## src/rtl/cdb_arbiter.sv

```systemverilog
// Common-data-bus arbiter: per-unit result FIFOs feeding one broadcast bus,
// granted round-robin, with registered CDB and register-bank write outputs.

module cdb_fifo #(
  parameter int DATA_W = 16,
  parameter int TAG_W  = 3,
  parameter int DEPTH  = 2
) (
  input  logic              clock,
  input  logic              reset_n,
  input  logic              push,
  input  logic              pop,
  input  logic [TAG_W-1:0]  in_tag,
  input  logic [DATA_W-1:0] in_data,
  input  logic              in_wb,
  output logic              ready,
  output logic              nonempty,
  output logic [TAG_W-1:0]  head_tag,
  output logic [DATA_W-1:0] head_data,
  output logic              head_wb
);
  localparam int PTR_W = $clog2(DEPTH);
  localparam int CNT_W = PTR_W + 1;

  typedef struct packed {
    logic              wb;
    logic [TAG_W-1:0]  tag;
    logic [DATA_W-1:0] data;
  } entry_t;

  entry_t            mem_q [DEPTH];
  entry_t            mem_d [DEPTH];
  logic [PTR_W-1:0]  wr_q, wr_d, rd_q, rd_d;
  logic [CNT_W-1:0]  cnt_q, cnt_d;
  logic              do_push, do_pop;

  // Ready looks only at the registered count: a full FIFO refuses even while popping.
  assign ready     = (cnt_q < CNT_W'(DEPTH)) && reset_n;
  assign nonempty  = (cnt_q != '0);
  assign do_push   = push && ready;
  assign do_pop    = pop && nonempty;
  assign head_tag  = mem_q[rd_q].tag;
  assign head_data = mem_q[rd_q].data;
  assign head_wb   = mem_q[rd_q].wb;

  always_comb begin
    mem_d = mem_q;
    if (do_push) mem_d[wr_q] = '{wb: in_wb, tag: in_tag, data: in_data};
    wr_d  = wr_q + PTR_W'(do_push);
    rd_d  = rd_q + PTR_W'(do_pop);
    cnt_d = cnt_q + CNT_W'(do_push) - CNT_W'(do_pop);
  end

  always_ff @(posedge clock or negedge reset_n) begin
    if (!reset_n) begin
      for (int i = 0; i < DEPTH; i++) mem_q[i] <= '0;
      wr_q  <= '0;
      rd_q  <= '0;
      cnt_q <= '0;
    end else begin
      mem_q <= mem_d;
      wr_q  <= wr_d;
      rd_q  <= rd_d;
      cnt_q <= cnt_d;
    end
  end
endmodule

module cdb_arbiter #(
  parameter int N_UNITS    = 4,
  parameter int DATA_W     = 16,
  parameter int TAG_W      = 3,
  parameter int FIFO_DEPTH = 2,
  parameter int SRC_W      = $clog2(N_UNITS)
) (
  input  logic                      clock,
  input  logic                      reset_n,
  input  logic [N_UNITS-1:0]        req_valid,
  output logic [N_UNITS-1:0]        req_ready,
  input  logic [N_UNITS*TAG_W-1:0]  req_tag,
  input  logic [N_UNITS*DATA_W-1:0] req_data,
  input  logic [N_UNITS-1:0]        req_wb,
  input  logic                      cdb_hold,
  output logic                      cdb_valid,
  output logic [TAG_W-1:0]          cdb_tag,
  output logic [DATA_W-1:0]         cdb_data,
  output logic [SRC_W-1:0]          cdb_src,
  output logic                      rf_we,
  output logic [TAG_W-1:0]          rf_addr,
  output logic [DATA_W-1:0]         rf_data
);
  logic [N_UNITS-1:0][TAG_W-1:0]  tag_in, head_tag;
  logic [N_UNITS-1:0][DATA_W-1:0] data_in, head_data;
  logic [N_UNITS-1:0]             head_wb, nonempty, pop;

  logic                           gnt_vld;
  logic [SRC_W-1:0]               gnt_idx;
  int                             scan;

  logic [SRC_W-1:0]  rr_q, rr_d;
  logic              cdb_valid_q, cdb_valid_d;
  logic [TAG_W-1:0]  cdb_tag_q, cdb_tag_d;
  logic [DATA_W-1:0] cdb_data_q, cdb_data_d;
  logic [SRC_W-1:0]  cdb_src_q, cdb_src_d;
  logic              rf_we_q, rf_we_d;
  logic [TAG_W-1:0]  rf_addr_q, rf_addr_d;
  logic [DATA_W-1:0] rf_data_q, rf_data_d;

  assign tag_in  = req_tag;
  assign data_in = req_data;

  for (genvar g = 0; g < N_UNITS; g++) begin : g_unit
    assign pop[g] = gnt_vld && (gnt_idx == SRC_W'(g));
    cdb_fifo #(.DATA_W(DATA_W), .TAG_W(TAG_W), .DEPTH(FIFO_DEPTH)) u_fifo (
      .clock     (clock),
      .reset_n   (reset_n),
      .push      (req_valid[g]),
      .pop       (pop[g]),
      .in_tag    (tag_in[g]),
      .in_data   (data_in[g]),
      .in_wb     (req_wb[g]),
      .ready     (req_ready[g]),
      .nonempty  (nonempty[g]),
      .head_tag  (head_tag[g]),
      .head_data (head_data[g]),
      .head_wb   (head_wb[g])
    );
  end

  // First non-empty unit at or after rr_q, wrapping modulo N_UNITS.
  always_comb begin
    gnt_vld = 1'b0;
    gnt_idx = '0;
    scan    = 0;
    for (int k = 0; k < N_UNITS; k++) begin
      scan = int'(rr_q) + k;
      if (scan >= N_UNITS) scan = scan - N_UNITS;
      if (!gnt_vld && !cdb_hold && nonempty[scan[SRC_W-1:0]]) begin
        gnt_vld = 1'b1;
        gnt_idx = scan[SRC_W-1:0];
      end
    end
  end

  always_comb begin
    rr_d        = rr_q;
    cdb_valid_d = gnt_vld;
    cdb_tag_d   = cdb_tag_q;
    cdb_data_d  = cdb_data_q;
    cdb_src_d   = cdb_src_q;
    rf_we_d     = 1'b0;
    rf_addr_d   = rf_addr_q;
    rf_data_d   = rf_data_q;
    if (gnt_vld) begin
      rr_d       = (gnt_idx == SRC_W'(N_UNITS - 1)) ? '0 : gnt_idx + SRC_W'(1);
      cdb_tag_d  = head_tag[gnt_idx];
      cdb_data_d = head_data[gnt_idx];
      cdb_src_d  = gnt_idx;
      // Tag 0 means "no destination register", so never write it.
      rf_we_d    = head_wb[gnt_idx] && (head_tag[gnt_idx] != '0);
      rf_addr_d  = head_tag[gnt_idx];
      rf_data_d  = head_data[gnt_idx];
    end
  end

  always_ff @(posedge clock or negedge reset_n) begin
    if (!reset_n) begin
      rr_q        <= '0;
      cdb_valid_q <= 1'b0;
      cdb_tag_q   <= '0;
      cdb_data_q  <= '0;
      cdb_src_q   <= '0;
      rf_we_q     <= 1'b0;
      rf_addr_q   <= '0;
      rf_data_q   <= '0;
    end else begin
      rr_q        <= rr_d;
      cdb_valid_q <= cdb_valid_d;
      cdb_tag_q   <= cdb_tag_d;
      cdb_data_q  <= cdb_data_d;
      cdb_src_q   <= cdb_src_d;
      rf_we_q     <= rf_we_d;
      rf_addr_q   <= rf_addr_d;
      rf_data_q   <= rf_data_d;
    end
  end

  assign cdb_valid = cdb_valid_q;
  assign cdb_tag   = cdb_tag_q;
  assign cdb_data  = cdb_data_q;
  assign cdb_src   = cdb_src_q;
  assign rf_we     = rf_we_q;
  assign rf_addr   = rf_addr_q;
  assign rf_data   = rf_data_q;
endmodule

```

## config.mk

```make
export PLATFORM = asap7
export DESIGN_NAME = cdb_arbiter
export DESIGN_NICKNAME = d
export VERILOG_FILES = /design/src/rtl/cdb_arbiter.sv
export SDC_FILE = /design/constraint.sdc
export NUM_CORES = 1
export LEC_CHECK = 0
export BUFFER_PORTS_ARGS = -buffer_cell BUFx2_ASAP7_75t_R
export CAP_MARGIN = 40
export CORE_MARGIN = 1.2
export CORE_UTILIZATION = 55
export CORNER = BC
export CTS_BUF_LIST = BUFx16f_ASAP7_75t_R
export DETAILED_ROUTE_END_ITERATION = 7
export GPL_ROUTABILITY_DRIVEN = 0
export GPL_TIMING_DRIVEN = 0
export HOLD_SLACK_MARGIN = 6.0
export PLACE_DENSITY_LB_ADDON = 0.05
export SETUP_SLACK_MARGIN = 2.0
export SYNTH_ARGS = -nofsm -noshare
export SYNTH_HDL_FRONTEND = slang
export SYNTH_SLANG_ARGS = --single-unit
```

## constraint.sdc

```tcl
# times in ps, capacitances in fF
create_clock -name clock -period 333 [get_ports clock]
set_clock_uncertainty 20 [all_clocks]
set_input_delay 66.6 -clock clock [delete_from_list [all_inputs] [get_ports clock]]
set_output_delay 66.6 -clock clock [all_outputs]
set_load 0.5 [all_outputs]
```

==> results.sh, run 1 <==
export IMPL_status="complete, but fails checks"
export IMPL_violations="setup timing"
export IMPL_dp_hpwl_um=2574
export IMPL_vias=11150
export IMPL_arrival_ps=351
export IMPL_r2r_setup_slack_ps=-1
export IMPL_comb_power_share=0.522
export IMPL_clkPwrFrac=0.122
export IMPL_p_leak_nw=90.96
export IMPL_grt_pass1_vias=9858
export IMPL_pin_count=133
export IMPL_hold_viol=0
export IMPL_max_freq_mhz=2991
export IMPL_cp_max_fo=6
export IMPL_synth_avg_cell_area_um2=0.1476
export IMPL_fin_nets=1541
export IMPL_synthTopCellsByCount="DFFASRHQNx1 (201), AO21x1 (191), NOR2x1 (146)"
export IMPL_areaGrowthSynthToFinish_pct=21.82
export IMPL_clock_sinks=201
export IMPL_rsz0062_at_grt="true"
export IMPL_endpoint_kind="flop"
export IMPL_post_route_min_period_ps=334.3
export IMPL_start_util=0.5588
export IMPL_synth_cell_type_count=34
export IMPL_drc=0
export IMPL_worst_pin_slew_ps=141.9
export IMPL_pwr_share_seq=0.356
export IMPL_final_max_slew_viol_count=0
export IMPL_timing_final_crit_share=1.004
export IMPL_min_to="g_unit[2].u_fifo.mem_q[34]"
export IMPL_reg2reg_to="rf_data[9]"
export IMPL_vdd_drop_max_uv=14560
export IMPL_drive_gt1_frac=0.3461
export IMPL_clock_latency_ps=55
export IMPL_die_x_um=19.08
export IMPL_use_m4=0.02028
export IMPL_wl_per_cell_um=2.225
export IMPL_grt_use_m3=0.2282
export IMPL_grt_overflow_total=0
export IMPL_synth_ff_type="DFFASRHQNx1"
export IMPL_setup_violations=2
export IMPL_synth_seq_cells=201
export IMPL_wl_um=3518
export IMPL_min_path_type="input pin to flop"
export IMPL_async_flop_share=1.000
export IMPL_cp_start_kind="flop"
export IMPL_crit_type="flop to flop"
export IMPL_antenna_cells=0
export IMPL_ys_warnings_count=1
export IMPL_die_h_um=19.08
export IMPL_cts_reportedPaths_clkPinSlew_ps=20
export IMPL_vias_per_cell=7.055
export IMPL_yosysMostFrequentCell="DFFASRHQNx1"
export IMPL_crit_required_ps=350
export IMPL_use_m2=0.2927
export IMPL_synth_area_um2=153.1
export IMPL_cts_max_level=1
export IMPL_rr_startpoint="rr_q[0]"
export IMPL_hold_depth=2
export IMPL_grt_usage=0.1143
export IMPL_finalSetupTns_ps=-1.452
export IMPL_cts_buffers=12
export IMPL_synth_top_area_cell="DFFASRHQNx1"
export IMPL_io_buffers=132
export IMPL_grt_pass1_wl_um=5320
export IMPL_synth_seq_area_share=0.4978
export IMPL_syn_inst=1037
export IMPL_antenna_left=0
export IMPL_switching_share=0.3581
export IMPL_dr_pass1_iters=4
export IMPL_grt_busiest_layer="M2"
export IMPL_cap_violations=0
export IMPL_reg2reg_depth=11
export IMPL_power_switching_mw=1.990
export IMPL_hold_path_startpoint="req_data[46]"
export IMPL_synthTopCellsByArea="DFFASRHQNx1 (50%), AO21x1 (11%), NOR2x1 (8.3%)"
export IMPL_powerDensity_nw_per_um2=29790
export IMPL_ctsLongestPathBuffers=3
export IMPL_drt_iter0_markers=266
export IMPL_cts_tree="done"
export IMPL_hold_slack_ps=4.154
export IMPL_grt_max_degree=67
export IMPL_intPower_mw=3.566
export IMPL_post_synth_top_area_fraction=0.4978
export IMPL_design_core_area_um2=273.9
export IMPL_total_power_mw=5.555
export IMPL_cts_root_buf="BUFx16f"
export IMPL_rows=61
export IMPL_fin_ws_ps=-1.309
export IMPL_die_area_um2=364.1
export IMPL_max_slew_margin=0.5565
## cell usage in the layout (no fill, tap or decap), types with 2 or more instances in the layout
master and instances:
AND2x2 65, AND2x4 2, AND3x1 25, AO21x1 191, AO21x2 8, AO222x2 10
AO32x1 6, AOI211x1 3, AOI21x1 30, BUFx16f 16, BUFx2 263, BUFx3 16
BUFx6f 6, BUFx8 2, DFFASRHQNx1 201, INVx1 62, INVx2 7, NAND2x1 56
NOR2x1 146, OA211x2 28, OA21x2 31, OA22x2 3, OA31x2 10, OAI21x1 15
OAI22x1 5, OR2x2 15, OR3x1 6, OR4x1 2, OR5x1 3, TIEHIx1 201
XNOR2x2 12, XOR2x2 5
## through the flow
stage          area, um2  instances    util  setup slack [ps]
2_1_floorplan      161.8       1237       -             14.71
3_3_place_gp       175.0       1491  0.6389            -239.2
3_5_place_dp       176.0       1494  0.6425            -21.96
4_1_cts            184.2       1558  0.6723             1.243
5_1_grt            186.5       1581  0.6808            -3.980
6_report           186.5       1581  0.6808            -1.309
## worst max-delay path by stage
stage | to | slack (ps) | from | cells after the start
after detailed placement | g_unit[3].u_fifo.mem_q[1] | -22 | reset_n | 9
after CTS | rf_data[10] | 1 | rr_q[0] | 10
after global routing | rf_data[9] | -4 | rr_q[0] | 11
after floorplan | rf_we | 15 | g_unit[1].u_fifo.cnt_q[1] | 9
final | rf_data[9] | -1 | rr_q[0] | 11
after global placement | g_unit[3].u_fifo.mem_q[24] | -239 | reset_n | 6
## logic make-up (layout without fill, tap and decap cells)
logic type      count (synthesis)  in the layout  share of synthesized area
compound gates                341            341                     0.2336
xor+xnor                       17             17                    0.01781
buf+inv                       153            375                    0.06286
flops                         201            201                     0.4978
other cells                     1            201                  0.0002857
simple gates                  324            324                     0.1876
## layer usage
metal	vias to the layer above	wire length, um
M1	4076	-
M2	6172	1281
M3	804	1691
M4	102	447
M5	0	97
M6	0	0
M7	-	0
## sequential cells by signal, indices dropped and copies added, names as in the netlist
| name | count |
|---|---|
| rf_addr | 3 |
| rr_q | 2 |
| rf_we | 1 |
| rf_data | 16 |
| cdb_valid | 1 |
| g_unit.u_fifo.wr_q | 4 |
| g_unit.u_fifo.rd_q | 4 |
| g_unit.u_fifo.cnt_q | 8 |
| cdb_src | 2 |
| g_unit.u_fifo.mem_q | 160 |
## power by group through the flow
stage	sequential [mW]	combinational (mW)	clock, mW
3_5_place_dp	2.00	2.77	0
4_1_cts	1.98	2.82	0.685
5_1_grt	2.00	3.02	0.706
3_3_place_gp	2.01	2.75	0
2_1_floorplan	1.96	2.30	0
6_report	1.98	2.90	0.678
## worst max-delay path, cell delays in order, from the launching register on
cell,delay [ps]
DFFASRHQNx1,54
BUFx6f,20
AND3x1,20
AOI21x1,10
OR5x1,37
OR5x2,49
OAI21x1,17
BUFx6f,20
BUFx12f,13
AO21x1,18
AO222x2,21
AO21x2,15
## layout make-up
cell class,instances,area (um2)
fillers,1543,87.45
flip-flops and latches,201,76.20
multi-input cells,682,67.40
repair buffers,203,16.17
tie cells,201,8.792
plain buffers,90,7.071
clock buffers,13,4.170
well taps,122,3.558
inverters,63,2.785
clock inverters,6,0.3353
## timing repair
action | CTS | global route
hold buffers | 38 | 10
setup buffers | 6 | 10
setup endpoints to repair | 20 | 20
hold endpoints to repair | 59 | 19
gates cloned | 1 | 3
pin swaps | 2 | 14
resized for setup | 1 | 8
Power figures use the tool's default switching activity.
==> inputs of run 2 (changes only) <==
--- a/config.mk
+++ b/config.mk
@@ -8,4 +8,5 @@
 export BUFFER_PORTS_ARGS = -buffer_cell BUFx2_ASAP7_75t_R
 export CAP_MARGIN = 40
+export CORE_ASPECT_RATIO = 0.9
 export CORE_MARGIN = 1.2
 export CORE_UTILIZATION = 55
--- a/constraint.sdc
+++ b/constraint.sdc
@@ -4,3 +4,3 @@
 set_input_delay 66.6 -clock clock [delete_from_list [all_inputs] [get_ports clock]]
 set_output_delay 66.6 -clock clock [all_outputs]
-set_load 0.5 [all_outputs]
+set_load 2 [all_outputs]
==> results.sh, run 2 (same netlist as run 1, synthesis figures left out) <==
export IMPL_status="finished clean"
export IMPL_dr_pass1_iters=4
export IMPL_max_slew_margin=0.3699
export IMPL_worst_path_most_repeated_cell="AO21x1"
export IMPL_hold_viol=0
export IMPL_cp_start_kind="flop"
export IMPL_cts_max_level=1
export IMPL_setup_violations=0
export IMPL_endpoint_kind="flop"
export IMPL_cts_root_buf="BUFx16f"
export IMPL_grt_usage=0.1142
export IMPL_critPathSlowestCell="DFFASRHQNx1"
export IMPL_start_util=0.5587
export IMPL_final_util=0.6804
export IMPL_final_cell_mix="BUFx2 (276), DFFASRHQNx1 (201), TIEHIx1 (201), AO21x1 (191), NOR2x1 (146)"
export IMPL_die_h_um=18.23
export IMPL_cts_tree="done"
export IMPL_intPower_mw=3.553
export IMPL_ctsLongestPathBuffers=3
export IMPL_cts_buffers=12
export IMPL_clkPwrFrac=0.121
export IMPL_p_leak_nw=90.69
export IMPL_vias_per_cell=7.119
export IMPL_wl_per_cell_um=2.218
export IMPL_crit_type="flop to flop"
export IMPL_pwr_share_seq=0.353
export IMPL_min_path_type="input pin to asynchronous set/reset pin"
export IMPL_arrival_ps=355
export IMPL_dp_cells=1487
export IMPL_die_x_um=19.99
export IMPL_wl_um=3516
export IMPL_cts_reportedPaths_clkPinSlew_ps=13
export IMPL_dp_slack_ps=-10.55
export IMPL_vias=11280
export IMPL_crit_required_ps=360
export IMPL_drt_iter0_markers=248
export IMPL_rows=58
export IMPL_grt_overflow_total=0
export IMPL_vdd_drop_max_uv=8426
export IMPL_grt_pass1_wl_um=5326
export IMPL_grt_max_degree=79
export IMPL_io_buffers=132
export IMPL_clock_sinks=201
export IMPL_final_max_slew_viol_count=0
export IMPL_crit_buf_inv=2
export IMPL_regMostFlops="g_unit.u_fifo.mem_q"
export IMPL_cap_violations=0
export IMPL_fin_cells=1585
export IMPL_power_switching_mw=2.047
export IMPL_worst_path_largest_cell_delay_ps=52
export IMPL_dp_hpwl_um=2564
export IMPL_drc=0
export IMPL_grt_pass1_vias=10020
export IMPL_antenna_cells=0
export IMPL_worst_pin_slew_ps=201.6
export IMPL_max_freq_mhz=3046
export IMPL_post_route_min_period_ps=328.3
export IMPL_areaGrowthSynthToFinish_pct=21.78
export IMPL_switching_share=0.3655
export IMPL_r2r_setup_slack_ps=5
export IMPL_clock_latency_ps=55
export IMPL_mostFrequentLayoutCell="BUFx2"
export IMPL_powerDensity_nw_per_um2=30040
export IMPL_antenna_left=0
export IMPL_pin_count=133
export IMPL_fin_nets=1551
export IMPL_die_area_um2=364.3
export IMPL_cpLargestDelayFamily="compound AO/OA/AOI/OAI gates"
export IMPL_design_core_area_um2=274.0
export IMPL_drive_gt1_frac=0.3492
export IMPL_largest_register_ffs=160
export IMPL_rsz0062_at_grt="true"
export IMPL_cp_max_fo=10
export IMPL_worstPathCellList="BUFx3 -> AO21x1 -> OAI22x1 -> OR5x1 -> OR5x2 -> BUFx6f -> OA211x2 -> AO21x1 -> AO222x2 -> AO21x2"
export IMPL_finalSetupTns_ps=0
export IMPL_timing_final_crit_share=0.9860
export IMPL_comb_power_share=0.526
export IMPL_fin_ws_ps=4.651
[run 2: changes by cell type in the layout (fill, tap and decap cells not counted)]
cell	previous run	this run
BUFx8	2	1
INVx2	7	4
BUFx2	263	276
BUFx3	16	17
BUFx16f	16	15
BUFx12f	1	0
INVx1	62	64
BUFx6f	6	5
INVx3	0	1
[run 2: worst reg2reg max path: cells and delay by family, from the launching register on]
family | cells | stage delay, ps
AO/OA/AOI/OAI | 6 | 130
AND/OR/NAND/NOR | 2 | 84
flip-flops | 1 | 52
buffers and inverters | 2 | 39
[run 2: path summary, 6_finish.rpt]
path,endpoint,start,depth (start not counted)
worst min register to register,cdb_src[0],cdb_src[0],1
worst min-delay path,g_unit[0].u_fifo.mem_q[22],reset_n,1
worst max register to register,rf_data[11],rr_q[0],10
worst max-delay path,rf_data[11],rr_q[0],10
min in group clock,g_unit[2].u_fifo.mem_q[34],req_data[46],2
max in group asynchronous,g_unit[1].u_fifo.mem_q[14],reset_n,3
[run 2: per-stage QoR]
step | hold slack (ps) | area (um2) | power (mW)
2_1_floorplan | 18.05 | 161.8 | 4.320
3_3_place_gp | 19.69 | 174.8 | 4.813
3_5_place_dp | 21.76 | 175.5 | 4.832
4_1_cts | 6.087 | 185.2 | 5.545
5_1_grt | 6.057 | 186.4 | 5.770
6_report | 4.514 | 186.4 | 5.599
[run 2: timing repair]
action,CTS,global route
setup buffers,7,8
hold buffers,61,0
pin swaps,2,9
cloned,0,3
hold endpoints to repair,113,0
gates resized for setup,2,5
setup endpoints to repair,19,11
[run 2: layer usage]
layer  vias to the layer above  wire length (um)  global-route usage
M5                           2               107             0.02085
M7                           -                 0                   0
M2                        6242              1291              0.2940
M3                         822              1657              0.2259
M6                           0                 1                   0
M1                        4096                 -                   -
M4                         121               457             0.01901
[run 2: cell type report]
class | count | area [um2]
Buffer | 90 | 6.940
Clock buffer | 13 | 4.170
Clock inverter | 6 | 0.3208
Fill cell | 1518 | 87.57
Inverter | 63 | 2.785
Multi-Input combinational cell | 682 | 67.40
Sequential cell | 201 | 76.20
Tap cell | 116 | 3.383
Tie cell | 201 | 8.792
Timing Repair Buffer | 213 | 16.43
[run 2: power groups by stage]
stage / Combinational (mW) / Clock, mW / Sequential (mW)
2_1_floorplan: 2.36 / 0 / 1.96
3_3_place_gp: 2.80 / 0 / 2.01
3_5_place_dp: 2.83 / 0 / 2.00
4_1_cts: 2.89 / 0.682 / 1.97
5_1_grt: 3.06 / 0.707 / 2.00
6_report: 2.95 / 0.680 / 1.97
==> inputs of run 3 (changes only) <==
==> constraint.sdc (replaced) <==
# times in ps, capacitances in fF
create_clock -name clock -period 333 [get_ports clock]
set_clock_uncertainty 20 [all_clocks]
set_input_delay 33.3 -clock clock [delete_from_list [all_inputs] [get_ports clock]]
set_output_delay 33.3 -clock clock [all_outputs]
set_load 2 [all_outputs]
==> results.sh, run 3 (same netlist as run 1, synthesis figures left out) <==
export IMPL_status="finished clean"
export IMPL_finalSetupTns_ps=0
export IMPL_endpoint="rf_data[10]"
export IMPL_design_core_area_um2=274.0
export IMPL_cts_root_buf="BUFx16f"
export IMPL_max_freq_mhz=3047
export IMPL_dr_pass1_iters=4
export IMPL_final_util=0.7511
export IMPL_vdd_drop_max_uv=8586
export IMPL_die_area_um2=364.3
export IMPL_dpl_cell_area_um2=175.5
export IMPL_hold_viol=0
export IMPL_cts_buffers=12
export IMPL_cp_start_kind="flop"
export IMPL_cts_tree="done"
export IMPL_fin_area_um2=205.8
export IMPL_clock_sinks=201
export IMPL_drt_iter0_markers=323
export IMPL_areaGrowthSynthToFinish_pct=34.43
export IMPL_drive_gt1_frac=0.4499
export IMPL_mostFrequentLayoutCell="BUFx2"
export IMPL_wl_per_cell_um=2.046
export IMPL_p_leak_nw=102.0
export IMPL_rows=58
export IMPL_crit_type="flop to flop"
export IMPL_pin_count=133
export IMPL_grt_usage=0.1235
export IMPL_dp_hpwl_um=2564
export IMPL_die_x_um=19.99
export IMPL_wl_um=3793
export IMPL_timing_final_crit_share=0.9855
export IMPL_post_route_min_period_ps=328.2
export IMPL_setup_violations=0
export IMPL_max_slew_margin=0.2339
export IMPL_io_buffers=132
export IMPL_antenna_left=0
export IMPL_rr_startpoint="rr_q[0]"
export IMPL_min_path_type="input pin to flop"
export IMPL_antenna_cells=0
export IMPL_die_h_um=18.23
export IMPL_cts_reportedPaths_clkPinSlew_ps=15
export IMPL_cap_violations=0
export IMPL_clock_latency_ps=55
export IMPL_vias_per_cell=6.784
export IMPL_nFillCells=1389
export IMPL_crit_start="rr_q[0]"
export IMPL_rsz0062_at_grt="true"
export IMPL_regMostFlops="g_unit.u_fifo.mem_q"
export IMPL_arrival_ps=348
export IMPL_largest_register_ffs=160
export IMPL_grt_overflow_total=0
export IMPL_vias=12580
export IMPL_grt_pass1_vias=11240
export IMPL_cts_max_level=1
export IMPL_r2r_setup_slack_ps=5
export IMPL_final_cell_mix="BUFx2 (548), DFFASRHQNx1 (201), TIEHIx1 (201), AO21x1 (191), NOR2x1 (146)"
export IMPL_grt_max_degree=79
export IMPL_endpoint_kind="flop"
export IMPL_fin_nets=1820
export IMPL_reg2reg_to="rf_data[10]"
export IMPL_start_util=0.5587
export IMPL_final_max_slew_viol_count=0
export IMPL_drc=0
export IMPL_ctsLongestPathBuffers=3
export IMPL_worst_pin_slew_ps=245.1
export IMPL_grt_pass1_wl_um=5810
export IMPL_reg2reg_depth=11
export IMPL_cp_max_fo=10
export IMPL_crit_required_ps=353
export IMPL_powerDensity_nw_per_um2=28500
==> run 3: cell types whose count changed in the layout (fill, tap and decap cells not counted) <==
cell    previous run  this run
BUFx6f             5         4
BUFx2            276       548
AND2x2            65        66
AND2x4             2         1
BUFx8              1         0
BUFx3             17        16
==> run 3: layer usage <==
| layer | routed length, um | vias up | GRT usage | part of all wire |
|---|---|---|---|---|
| M6 | 0 | 0 | 0 | 0 |
| M4 | 489 | 104 | 0.01891 | 0.13 |
| M2 | 1339 | 6926 | 0.3089 | 0.35 |
| M5 | 106 | 0 | 0.02073 | 0.028 |
| M7 | 0 | - | 0 | 0 |
| M3 | 1858 | 914 | 0.2546 | 0.49 |
| M1 | - | 4634 | - | - |
==> run 3: final cells by class <==
class	instances	area [um2]	area share
plain buffers	90	6.940	0.03373
multi-input cells	682	67.35	0.3273
tie cells	201	8.792	0.04272
inverters	63	2.785	0.01353
well taps	116	3.383	0.01644
clock inverters	6	0.3208	0.001559
repair buffers	482	35.85	0.1742
flip-flops and latches	201	76.20	0.3703
clock buffers	13	4.170	0.02026
==> run 3: worst min-delay path by stage <==
stage                 startpoint                    endpoint  slack (ps)  depth (start not counted)
floorplan                reset_n                  cdb_src[0]          -4                          0
global placement      cdb_src[0]                  cdb_src[0]          20                          1
detailed placement    cdb_src[0]                  cdb_src[0]          22                          1
CTS                   req_tag[8]  g_unit[2].u_fifo.mem_q[38]         -26                          2
global route        req_data[11]  g_unit[0].u_fifo.mem_q[11]           7                          5
finish               req_tag[10]  g_unit[3].u_fifo.mem_q[37]           6                          5
==> run 3: critical path: stages (launching register included) <==
cell	delay, ps
DFFASRHQNx1	52
BUFx6f	20
BUFx3	14
AO21x1	16
OA211x2	27
OR3x1	32
AO21x1	24
OAI21x1	21
AND2x4	18
BUFx3	21
AO32x1	27
OA31x2	22
==> run 3: power by group <==
| part | switching, mW | total [mW] | internal [mW] |
|---|---|---|---|
| combinational | 1.45 | 3.21 | 1.76 |
| sequential | 0.356 | 1.98 | 1.62 |
| clock | 0.317 | 0.679 | 0.362 |
==> run 3: through the flow <==
stage | hold slack [ps] | power, mW | instances | setup slack, ps
2_1_floorplan | -3.604 | 4.320 | 1237 | 14.71
3_3_place_gp | 19.69 | 4.813 | 1485 | -199.1
3_5_place_dp | 21.76 | 4.832 | 1487 | -10.16
4_1_cts | -25.84 | 5.779 | 1816 | 2.882
5_1_grt | 6.843 | 6.039 | 1854 | -0.2128
6_report | 6.196 | 5.864 | 1854 | 4.815
==> run 3: timing repair <==
action,CTS,global route
endpoints found under the hold margin,228,86
setup buffers,7,6
gates resized for setup,2,4
pin swaps,2,8
gates cloned,0,1
setup endpoints to repair,19,8
hold buffers,303,31
